--- config.mk ---
export PLATFORM = asap7
export DESIGN_NAME = uart_rx_deserializer_flat
export DESIGN_NICKNAME = d
export VERILOG_FILES = /design/src/rtl/uart_rx_deserializer_if.sv /design/src/rtl/uart_rx_deserializer.sv /design/src/flat_wrapper.sv
export SDC_FILE = /design/constraint.sdc
export NUM_CORES = 1
export LEC_CHECK = 0
export BUFFER_PORTS_ARGS = -buffer_cell BUFx4_ASAP7_75t_R
export CAP_MARGIN = 20
export CELL_PAD_IN_SITES_DETAIL_PLACEMENT = 1
export CELL_PAD_IN_SITES_GLOBAL_PLACEMENT = 2
export CORE_MARGIN = 2
export CORE_UTILIZATION = 40
export CORNER = BC
export CTS_CLUSTER_DIAMETER = 25
export DETAILED_ROUTE_END_ITERATION = 7
export MAX_ROUTING_LAYER = M5
export PLACE_DENSITY = 0.9
export SYNTH_ARGS = -nofsm -noshare
export SYNTH_HDL_FRONTEND = slang
export SYNTH_SLANG_ARGS = --single-unit
--- constraint.sdc ---
# times in ps, capacitances in fF
create_clock -name clk -period 220 [get_ports clk]
set_clock_uncertainty 15 [all_clocks]
set_input_delay 0 -clock clk [delete_from_list [all_inputs] [get_ports clk]]
set_output_delay 0 -clock clk [all_outputs]
set_load 2 [all_outputs]
--- src/rtl/uart_rx_deserializer_if.sv ---
// Parallel-side bus of the UART receiver: received byte, valid/ack handshake and error pulses.
// master is the receiver, slave is the byte consumer.
interface uart_rx_deserializer_if #(
    parameter int unsigned DATA_BITS = 8
);
    logic [DATA_BITS-1:0] rx_data;
    logic                 rx_valid;
    logic                 rx_ack;
    logic                 frame_err;
    logic                 overrun;

    modport master (
        output rx_data,
        output rx_valid,
        output frame_err,
        output overrun,
        input  rx_ack
    );

    modport slave (
        input  rx_data,
        input  rx_valid,
        input  frame_err,
        input  overrun,
        output rx_ack
    );
endinterface

--- src/rtl/uart_rx_deserializer.sv ---
// UART 8N1-style receiver: synchronises rx_in, samples each bit at its centre and delivers
// bytes over a valid/ack bus with framing-error and overrun pulses.
module uart_rx_deserializer #(
    parameter int unsigned CLKS_PER_BIT = 16,
    parameter int unsigned DATA_BITS    = 8
) (
    input  logic                   clk,
    input  logic                   reset,
    input  logic                   rx_in,
    output logic                   busy,
    uart_rx_deserializer_if.master bus
);
    localparam int unsigned CntW = $clog2(CLKS_PER_BIT);
    localparam int unsigned IdxW = $clog2(DATA_BITS);

    localparam logic [CntW-1:0] HalfLast = CntW'(CLKS_PER_BIT / 2 - 1);
    localparam logic [CntW-1:0] BitLast  = CntW'(CLKS_PER_BIT - 1);
    localparam logic [IdxW-1:0] IdxLast  = IdxW'(DATA_BITS - 1);

    typedef enum logic [1:0] {StIdle, StStart, StData, StStop} state_e;

    state_e               state_q, state_d;
    logic [1:0]           sync_q, sync_d;
    logic [CntW-1:0]      cnt_q, cnt_d;
    logic [IdxW-1:0]      idx_q, idx_d;
    logic [DATA_BITS-1:0] shift_q, shift_d;
    logic                 armed_q, armed_d;
    logic                 good_q, good_d;
    logic                 bad_q, bad_d;
    logic [DATA_BITS-1:0] rx_data_q, rx_data_d;
    logic                 rx_valid_q, rx_valid_d;
    logic                 frame_err_q, frame_err_d;
    logic                 overrun_q, overrun_d;
    logic                 rx_s;

    assign sync_d = {sync_q[0], rx_in};
    assign rx_s   = sync_q[1];

    always_comb begin
        state_d = state_q;
        cnt_d   = cnt_q + CntW'(1);
        idx_d   = idx_q;
        shift_d = shift_q;
        armed_d = armed_q;
        good_d  = 1'b0;
        bad_d   = 1'b0;

        unique case (state_q)
            StIdle: begin
                cnt_d = '0;
                // A held-low line after a framing error must go high before a new start counts.
                if (rx_s) begin
                    armed_d = 1'b1;
                end else if (armed_q) begin
                    state_d = StStart;
                end
            end
            StStart: begin
                if (cnt_q == HalfLast) begin
                    state_d = rx_s ? StIdle : StData;
                end
            end
            StData: begin
                if (cnt_q == BitLast) begin
                    cnt_d   = '0;
                    shift_d = {rx_s, shift_q[DATA_BITS-1:1]};
                    if (idx_q == IdxLast) begin
                        state_d = StStop;
                    end else begin
                        idx_d = idx_q + IdxW'(1);
                    end
                end
            end
            StStop: begin
                if (cnt_q == BitLast) begin
                    state_d = StIdle;
                    if (rx_s) begin
                        good_d = 1'b1;
                    end else begin
                        bad_d   = 1'b1;
                        armed_d = 1'b0;
                    end
                end
            end
            default: state_d = StIdle;
        endcase

        if (state_d != state_q) begin
            cnt_d = '0;
            idx_d = '0;
        end
    end

    always_comb begin
        rx_data_d   = rx_data_q;
        rx_valid_d  = rx_valid_q;
        frame_err_d = bad_q;
        overrun_d   = 1'b0;
        if (rx_valid_q && bus.rx_ack) begin
            rx_valid_d = 1'b0;
        end
        // shift_q is still intact here: the next frame cannot reach DATA for half a bit.
        if (good_q) begin
            rx_data_d  = shift_q;
            rx_valid_d = 1'b1;
            overrun_d  = rx_valid_q && !bus.rx_ack;
        end
    end

    always_ff @(posedge clk or posedge reset) begin
        if (reset) begin
            state_q     <= StIdle;
            sync_q      <= 2'b11;
            cnt_q       <= '0;
            idx_q       <= '0;
            shift_q     <= '0;
            armed_q     <= 1'b0;
            good_q      <= 1'b0;
            bad_q       <= 1'b0;
            rx_data_q   <= '0;
            rx_valid_q  <= 1'b0;
            frame_err_q <= 1'b0;
            overrun_q   <= 1'b0;
        end else begin
            state_q     <= state_d;
            sync_q      <= sync_d;
            cnt_q       <= cnt_d;
            idx_q       <= idx_d;
            shift_q     <= shift_d;
            armed_q     <= armed_d;
            good_q      <= good_d;
            bad_q       <= bad_d;
            rx_data_q   <= rx_data_d;
            rx_valid_q  <= rx_valid_d;
            frame_err_q <= frame_err_d;
            overrun_q   <= overrun_d;
        end
    end

    assign busy          = (state_q != StIdle);
    assign bus.rx_data   = rx_data_q;
    assign bus.rx_valid  = rx_valid_q;
    assign bus.frame_err = frame_err_q;
    assign bus.overrun   = overrun_q;
endmodule

--- src/flat_wrapper.sv ---
// flat-port wrapper written by rule: the top's interface ports become plain ports
module uart_rx_deserializer_flat 
#(
    parameter int unsigned CLKS_PER_BIT = 16,
    parameter int unsigned DATA_BITS    = 8
)
  (clk, reset, rx_in, busy, bus_rx_data, bus_rx_valid, bus_frame_err, bus_overrun, bus_rx_ack);
  uart_rx_deserializer_if #(.DATA_BITS(DATA_BITS)) bus_i ();
  input  logic clk;
  input  logic reset;
  input  logic rx_in;
  output logic busy;
  output wire logic [$bits(bus_i.rx_data)-1:0] bus_rx_data;
  output wire logic [$bits(bus_i.rx_valid)-1:0] bus_rx_valid;
  output wire logic [$bits(bus_i.frame_err)-1:0] bus_frame_err;
  output wire logic [$bits(bus_i.overrun)-1:0] bus_overrun;
  input wire logic [$bits(bus_i.rx_ack)-1:0] bus_rx_ack;
  assign bus_rx_data = bus_i.rx_data;
  assign bus_rx_valid = bus_i.rx_valid;
  assign bus_frame_err = bus_i.frame_err;
  assign bus_overrun = bus_i.overrun;
  assign bus_i.rx_ack = bus_rx_ack;
  uart_rx_deserializer #(.CLKS_PER_BIT(CLKS_PER_BIT), .DATA_BITS(DATA_BITS)) u_core (.clk(clk), .reset(reset), .rx_in(rx_in), .busy(busy), .bus(bus_i));
endmodule
### Word-level counts from Yosys, hierarchy flattened

Cells that the tools add are included.

| operators by class | value |
|---|---|
| reduce and logical (&&, ||, !) cells | 12 |
| mux-type cells | 28 |
| equality and inequality tests | 11 |
| add/subtract/negate cells | 2 |

Operator list:

| cell | number |
|---|---|
| $mux W2 | 7 |
| $mux W1 | 12 |
| $mux W3 | 4 |
| $reduce_bool A2 Y1 | 5 |
| $mux W4 | 2 |
| $pmux W2 S4 | 1 |
| $pmux W4 S2 | 1 |
| $add A4 B1 Y4 const B | 1 |
| $eq A2 B2 Y1 const B | 2 |
| $eq A4 B3 Y1 const B | 1 |
| $eq A4 B4 Y1 const B | 1 |
| $ne A2 B1 Y1 const B | 2 |
| $ne A2 B2 Y1 const B | 2 |
| $reduce_and A4 Y1 | 1 |
| $add A3 B1 Y3 const B | 1 |
| $eq A3 B3 Y1 const B | 1 |
| $reduce_and A3 Y1 | 1 |
| $eq A2 B1 Y1 const B | 1 |
| $logic_and A1 B1 Y1 | 2 |
| $logic_not A2 Y1 | 1 |
| $ne A2 B2 Y1 | 1 |
| $pmux W1 S2 | 1 |
| $reduce_and A2 Y1 | 1 |
| $logic_not A1 Y1 | 1 |

| storage, ports and cells | value |
|---|---|
| output and inout bits | 12 |
| register bits after elaboration | 33 |
| word-level logic and storage cells | 65 |
| input bits | 4 |

### Logic depth before layout (Yosys ltp)

| logic depth | value |
|---|---|
| depth in word-level cells | 7 |
| gate-level depth with buffers | 7 |
| mapped depth without buffers | 5 |

### Worst setup path after synthesis

Ideal clock, no wire load.

| path | value |
|---|---|
| kind | register to register |
| start | reg u_core.cnt_q[0] |
| end | reg u_core.shift_q[7] |
| required time | 190.3 ps |
| library setup time | 14.7 ps |
| buffers on the path | 2 |
| arrival time | 184.6 ps |
| stages on the path, launching flop included | 7 |
| path slack | 5.8 ps |
| period minus slack after synthesis | 214.2 ps |
| cells stage by stage | DFFASRHQNx1 > OR4x1 > OR3x4 > BUFx4f > BUFx4f > NAND2x1 > OA21x2 |

| between the ends | value |
|---|---|
| longest elaborated chain between the ends | 2 |

RTL lines:

| what | line | text |
|---|---|---|
| start: declaration | uart_rx_deserializer.sv:24 | `logic [CntW-1:0] cnt_q, cnt_d;` |
| start signal: assignment | uart_rx_deserializer.sv:127 | `cnt_q <= cnt_d;` |
| $eq A4 B4 Y1 | uart_rx_deserializer.sv:64 | `if (cnt_q == BitLast) begin` |
| $reduce_and A2 Y1 (no line) | n/a |  |
| end signal: assignment | uart_rx_deserializer.sv:129 | `shift_q <= shift_d;` |
| end: declaration | uart_rx_deserializer.sv:26 | `logic [DATA_BITS-1:0] shift_q, shift_d;` |

Every way passes these cells.
A chain may end at the register's enable or synchronous reset.

### Final worst setup path

| path | value |
|---|---|
| start | reg u_core.cnt_q[2] |
| end | reg u_core.idx_q[0] |

| between the ends | value |
|---|---|
| longest elaborated chain between the ends | 6 |
| elaborated cells between the ends (all ways) | 12 |
| those cells by class | 4 x eq/ne; 5 x mux; 3 x reduce/logical |

RTL lines:

| what | line | text |
|---|---|---|
| $eq A4 B4 Y1 / $eq A4 B3 Y1 (equally long branches) | uart_rx_deserializer.sv:64, uart_rx_deserializer.sv:75, uart_rx_deserializer.sv:59 |  |
| $mux W2 (on tied branches) | uart_rx_deserializer.sv:75, uart_rx_deserializer.sv:59, uart_rx_deserializer.sv:64 |  |
| $pmux W2 S4 | uart_rx_deserializer.sv:48 | `unique case (state_q)` |
| $ne A2 B2 Y1 | uart_rx_deserializer.sv:88 | `if (state_d != state_q) begin` |
| $ne A2 B2 Y1 (no line) / $reduce_bool A2 Y1 (equally long branches) | n/a |  |
| $reduce_and A3 Y1 (no line) | n/a |  |
| end signal: assignment | uart_rx_deserializer.sv:128 | `idx_q <= idx_d;` |
| end: declaration | uart_rx_deserializer.sv:25 | `logic [IdxW-1:0] idx_q, idx_d;` |

Parallel ways exist; a longest one is shown, timed or not.

==> report_table.html <==
<table>
<tr><th>Metric</th><th>Value</th></tr>
<tr><th colspan="2">CTS</th></tr>
<tr><td>Maximum buffer depth of the clock tree</td><td>2</td></tr>
<tr><td>Hold_buf cts</td><td>15</td></tr>
<tr><td>Root buffer cell</td><td>BUFx2</td></tr>
<tr><td>Post-CTS Resized</td><td>0</td></tr>
<tr><td>CTS tree</td><td>built</td></tr>
<tr><td>TritonCTS Sinks</td><td>33</td></tr>
<tr><td>Deepest level of the CTS H-tree</td><td>2</td></tr>
<tr><td>Worst-Skew Late Latency</td><td>37 ps</td></tr>
<tr><td>Number of setup buffers added after CTS</td><td>0</td></tr>
<tr><td>Reg clk slew, reported paths</td><td>21 ps</td></tr>
<tr><td>CTS buffer count</td><td>5</td></tr>
<tr><th colspan="2">Synthesis</th></tr>
<tr><td>Post-Syn Instances</td><td>145</td></tr>
<tr><td>Async set-or-reset flop fraction in the synthesized netlist</td><td>1.00</td></tr>
<tr><td>Post-synth cell types</td><td>25</td></tr>
<tr><td>Yosys warning count</td><td>1</td></tr>
<tr><td>Post-synth top flop</td><td>DFFASRHQNx1</td></tr>
<tr><td>Netlist area before placement</td><td>21.8 µm²</td></tr>
<tr><td>Mean cell area of the mapped netlist</td><td>0.150 µm²</td></tr>
<tr><td>Sequential share of the synthesized area</td><td>0.575</td></tr>
<tr><td>Flip-flop and latch count after synthesis</td><td>33</td></tr>
<tr><th colspan="2">Worst setup path</th></tr>
<tr><td>CP endpoint kind</td><td>flip-flop</td></tr>
<tr><td>Type of element launching the critical path</td><td>flip-flop</td></tr>
<tr><td>Peak per-stage delay on the critical path</td><td>46 ps</td></tr>
<tr><td>Largest driver fanout on the critical path</td><td>5</td></tr>
<tr><td>R2R Path End</td><td>u_core.idx_q[0]</td></tr>
<tr><td>Setup slack of the most critical reg-to-reg path</td><td>8 ps</td></tr>
<tr><td>Worst flop-to-flop path startpoint</td><td>u_core.cnt_q[2]</td></tr>
<tr><td>List of cells traversed by the critical path</td><td>OR4x1 -&gt; OR5x1 -&gt; AND5x1 -&gt; AOI21x1 -&gt; OA211x2</td></tr>
<tr><td>Required time of the critical path</td><td>229 ps</td></tr>
<tr><td>FF-to-FF path depth</td><td>5</td></tr>
<tr><td>WP data arrival</td><td>221 ps</td></tr>
<tr><td>Slowest stage cell on the critical path</td><td>DFFASRHQNx1</td></tr>
<tr><td>Setup CP Type</td><td>flip-flop to flip-flop</td></tr>
<tr><th colspan="2">Layout</th></tr>
<tr><td>Highest-count cells in the layout ignoring fill and taps</td><td>33 x DFFASRHQNx1, 33 x TIEHIx1, 31 x INVx1</td></tr>
<tr><td>Area taken by flip-flops and latches</td><td>12.5 µm²</td></tr>
<tr><td>Filler cell count in the final layout</td><td>352</td></tr>
<tr><td>Share of post-route cells with drive strength above 1</td><td>0.344</td></tr>
<tr><td>Relative area change from synthesis to final layout</td><td>30.0%</td></tr>
<tr><td>Nets</td><td>221</td></tr>
<tr><td>Area used by multi-input combinational logic</td><td>7.29 µm²</td></tr>
<tr><td>Non-filler cells, final</td><td>270</td></tr>
<tr><td>Number of inserted diodes</td><td>0</td></tr>
<tr><th colspan="2">STA</th></tr>
<tr><td>Crit path time final</td><td>212 ps</td></tr>
<tr><td>Worst setup slack after layout</td><td>7.75 ps</td></tr>
<tr><td>RSZ-0062 raised after global routing</td><td>false</td></tr>
<tr><td>Highest clock rate</td><td>4710 MHz</td></tr>
<tr><td>Total of endpoints with negative setup slack in the final report</td><td>0</td></tr>
<tr><td>Hold Violations, Final</td><td>0</td></tr>
<tr><td>Final Max Tran Viols</td><td>0</td></tr>
<tr><td>Share of the clock period used by the worst path</td><td>0.965</td></tr>
<tr><td>Headroom to the max-slew limit</td><td>0.804</td></tr>
<tr><td>Setup_tns</td><td>0 ps</td></tr>
<tr><td>Worst-Margin Slew</td><td>62.6 ps</td></tr>
<tr><th colspan="2">Placed design</th></tr>
<tr><td>Final Wtd Congestion</td><td>0.564</td></tr>
<tr><td>Cell count after placement</td><td>247</td></tr>
<tr><td>Half-perimeter wire length after placement</td><td>283 µm</td></tr>
<tr><td>Number of I/O port buffers</td><td>15</td></tr>
<tr><td>Post-placement setup slack</td><td>13.2 ps</td></tr>
<tr><th colspan="2">Detailed routing</th></tr>
<tr><td>First-pass iteration count of the detailed router</td><td>2</td></tr>
<tr><td>DRT M2 WL</td><td>146 µm</td></tr>
<tr><td>Iter 0 DRT Violations</td><td>46</td></tr>
<tr><td>Routed vias</td><td>1421</td></tr>
<tr><td>Post-route ant nets</td><td>0</td></tr>
<tr><td>Detailed-route wire length per cell</td><td>1.44 µm</td></tr>
<tr><td>Routed wire length on M4</td><td>27 µm</td></tr>
<tr><td>Routed wl M3</td><td>205 µm</td></tr>
<tr><td>Post-detailed-routing wire length</td><td>390 µm</td></tr>
<tr><td>Post-detailed-route via-to-cell ratio</td><td>5.26</td></tr>
<tr><td>DRC violations left</td><td>0</td></tr>
<tr><th colspan="2">Global route</th></tr>
<tr><td>Grt ovf</td><td>0</td></tr>
<tr><td>Total track usage</td><td>0.0527</td></tr>
<tr><td>M4 track utilization from global routing</td><td>0.0193</td></tr>
<tr><td>Largest net degree at the start of global routing</td><td>20</td></tr>
<tr><td>GRT M2 Usage</td><td>0.0793</td></tr>
<tr><td>Global-route wire length before repair</td><td>654 µm</td></tr>
<tr><td>M3 track demand over resource in global routing</td><td>0.0850</td></tr>
<tr><td>Gr busiest metal</td><td>M3</td></tr>
<tr><td>Number of global-route vias before repair</td><td>1423</td></tr>
<tr><th colspan="2">Die</th></tr>
<tr><td>Die height</td><td>11.4 µm</td></tr>
<tr><td>Number of core rows</td><td>26</td></tr>
<tr><td>Total die area</td><td>129 µm²</td></tr>
<tr><td>Area of the core</td><td>51.2 µm²</td></tr>
<tr><td>Die boundary width</td><td>11.4 µm</td></tr>
<tr><td>IO Pins</td><td>16</td></tr>
<tr><td>Starting density of the core</td><td>0.425</td></tr>
<tr><th colspan="2">Job</th></tr>
<tr><td>Max-cap violations</td><td>0</td></tr>
<tr><th colspan="2">Hold path</th></tr>
<tr><td>Hold crit path type</td><td>input pin to async pin</td></tr>
<tr><th colspan="2">Power</th></tr>
<tr><td>Maximum vdd ir drop</td><td>3.97 mV</td></tr>
<tr><td>Post-layout power</td><td>0.000550 W</td></tr>
<tr><td>Static Leakage</td><td>13.5 nW</td></tr>
<tr><td>Power per standard cell area</td><td>19500 mW/mm²</td></tr>
<tr><th colspan="2">Status</th></tr>
<tr><td>Run status</td><td>finished clean</td></tr>
</table>
## state kept, by name, indices dropped and copies added (netlist names), 2 cells and up
register and count:
u_core.bus.rx_data 8, u_core.shift_q 8, u_core.state_q 2, u_core.idx_q 3, u_core.sync_q 2, u_core.cnt_q 4
## worst max-delay path by stage
stage                          from                 to
finish              u_core.cnt_q[2]    u_core.idx_q[0]
global route        u_core.cnt_q[2]    u_core.idx_q[0]
CTS                 u_core.cnt_q[2]    u_core.idx_q[0]
detailed placement  u_core.cnt_q[2]    u_core.idx_q[0]
global placement    u_core.cnt_q[2]    u_core.idx_q[0]
floorplan           u_core.cnt_q[0]  u_core.shift_q[7]
## per-layer routing
| layer | part of all wire | up-vias |
|---|---|---|
| M1 | - | 563 |
| M2 | 0.37 | 795 |
| M3 | 0.53 | 48 |
| M4 | 0.069 | 15 |
| M5 | 0.026 | 0 |
| M6 | 0 | 0 |
| M7 | 0 | - |
## synthesized netlist by cell type (3+ instances only)
library cell / count / area, µm²
OA21x2: 19 / 1.94
NAND2x1: 21 / 1.84
AND3x1: 4 / 0.350
DFFASRHQNx1: 33 / 12.5
NOR2x1: 3 / 0.262
INVx1: 31 / 1.36
OAI21x1: 3 / 0.350
OR3x1: 7 / 0.612
## worst max-delay path, delay by kind of cell (launching register included)
family          cells  cell delay (ps)
flops               1               46
simple gates        3              102
compound gates      2               35
## through the flow
step	instance area [µm²]	hold slack [ps]	utilization
6_report	28.3	3.21	0.552
5_1_grt	28.3	2.70	0.552
4_1_cts	28.3	0.634	0.552
3_5_place_dp	26.5	-8.65	0.518
3_3_place_gp	26.5	-8.64	0.518
2_1_floorplan	23.2	-25.0	-
## report_power, final
part           total (W)  internal [W]  switching, W
logic           0.000208      0.000108      0.000100
clock network   0.000134     0.0000591     0.0000753
registers       0.000208      0.000183     0.0000247
total           0.000550      0.000350      0.000200
## logic make-up (layout without fill, tap and decap cells)
family	after synthesis	count (layout)	share of synthesized area
compound gates	28	28	0.135
xor+xnor	1	1	0.00737
buf+inv	37	78	0.0878
flops	33	33	0.575
other cells	1	33	0.00201
simple gates	45	45	0.192
## final cells by class
cell class,count,area share
timing repair buffer,39,0.123
clock inverter,1,0.00258
clock buffer,7,0.0217
sequential,33,0.442
tap,52,0.0536
inverter,31,0.0480
tie,33,0.0511
multi-input combinational,74,0.258
Power figures use the tool's default switching activity.
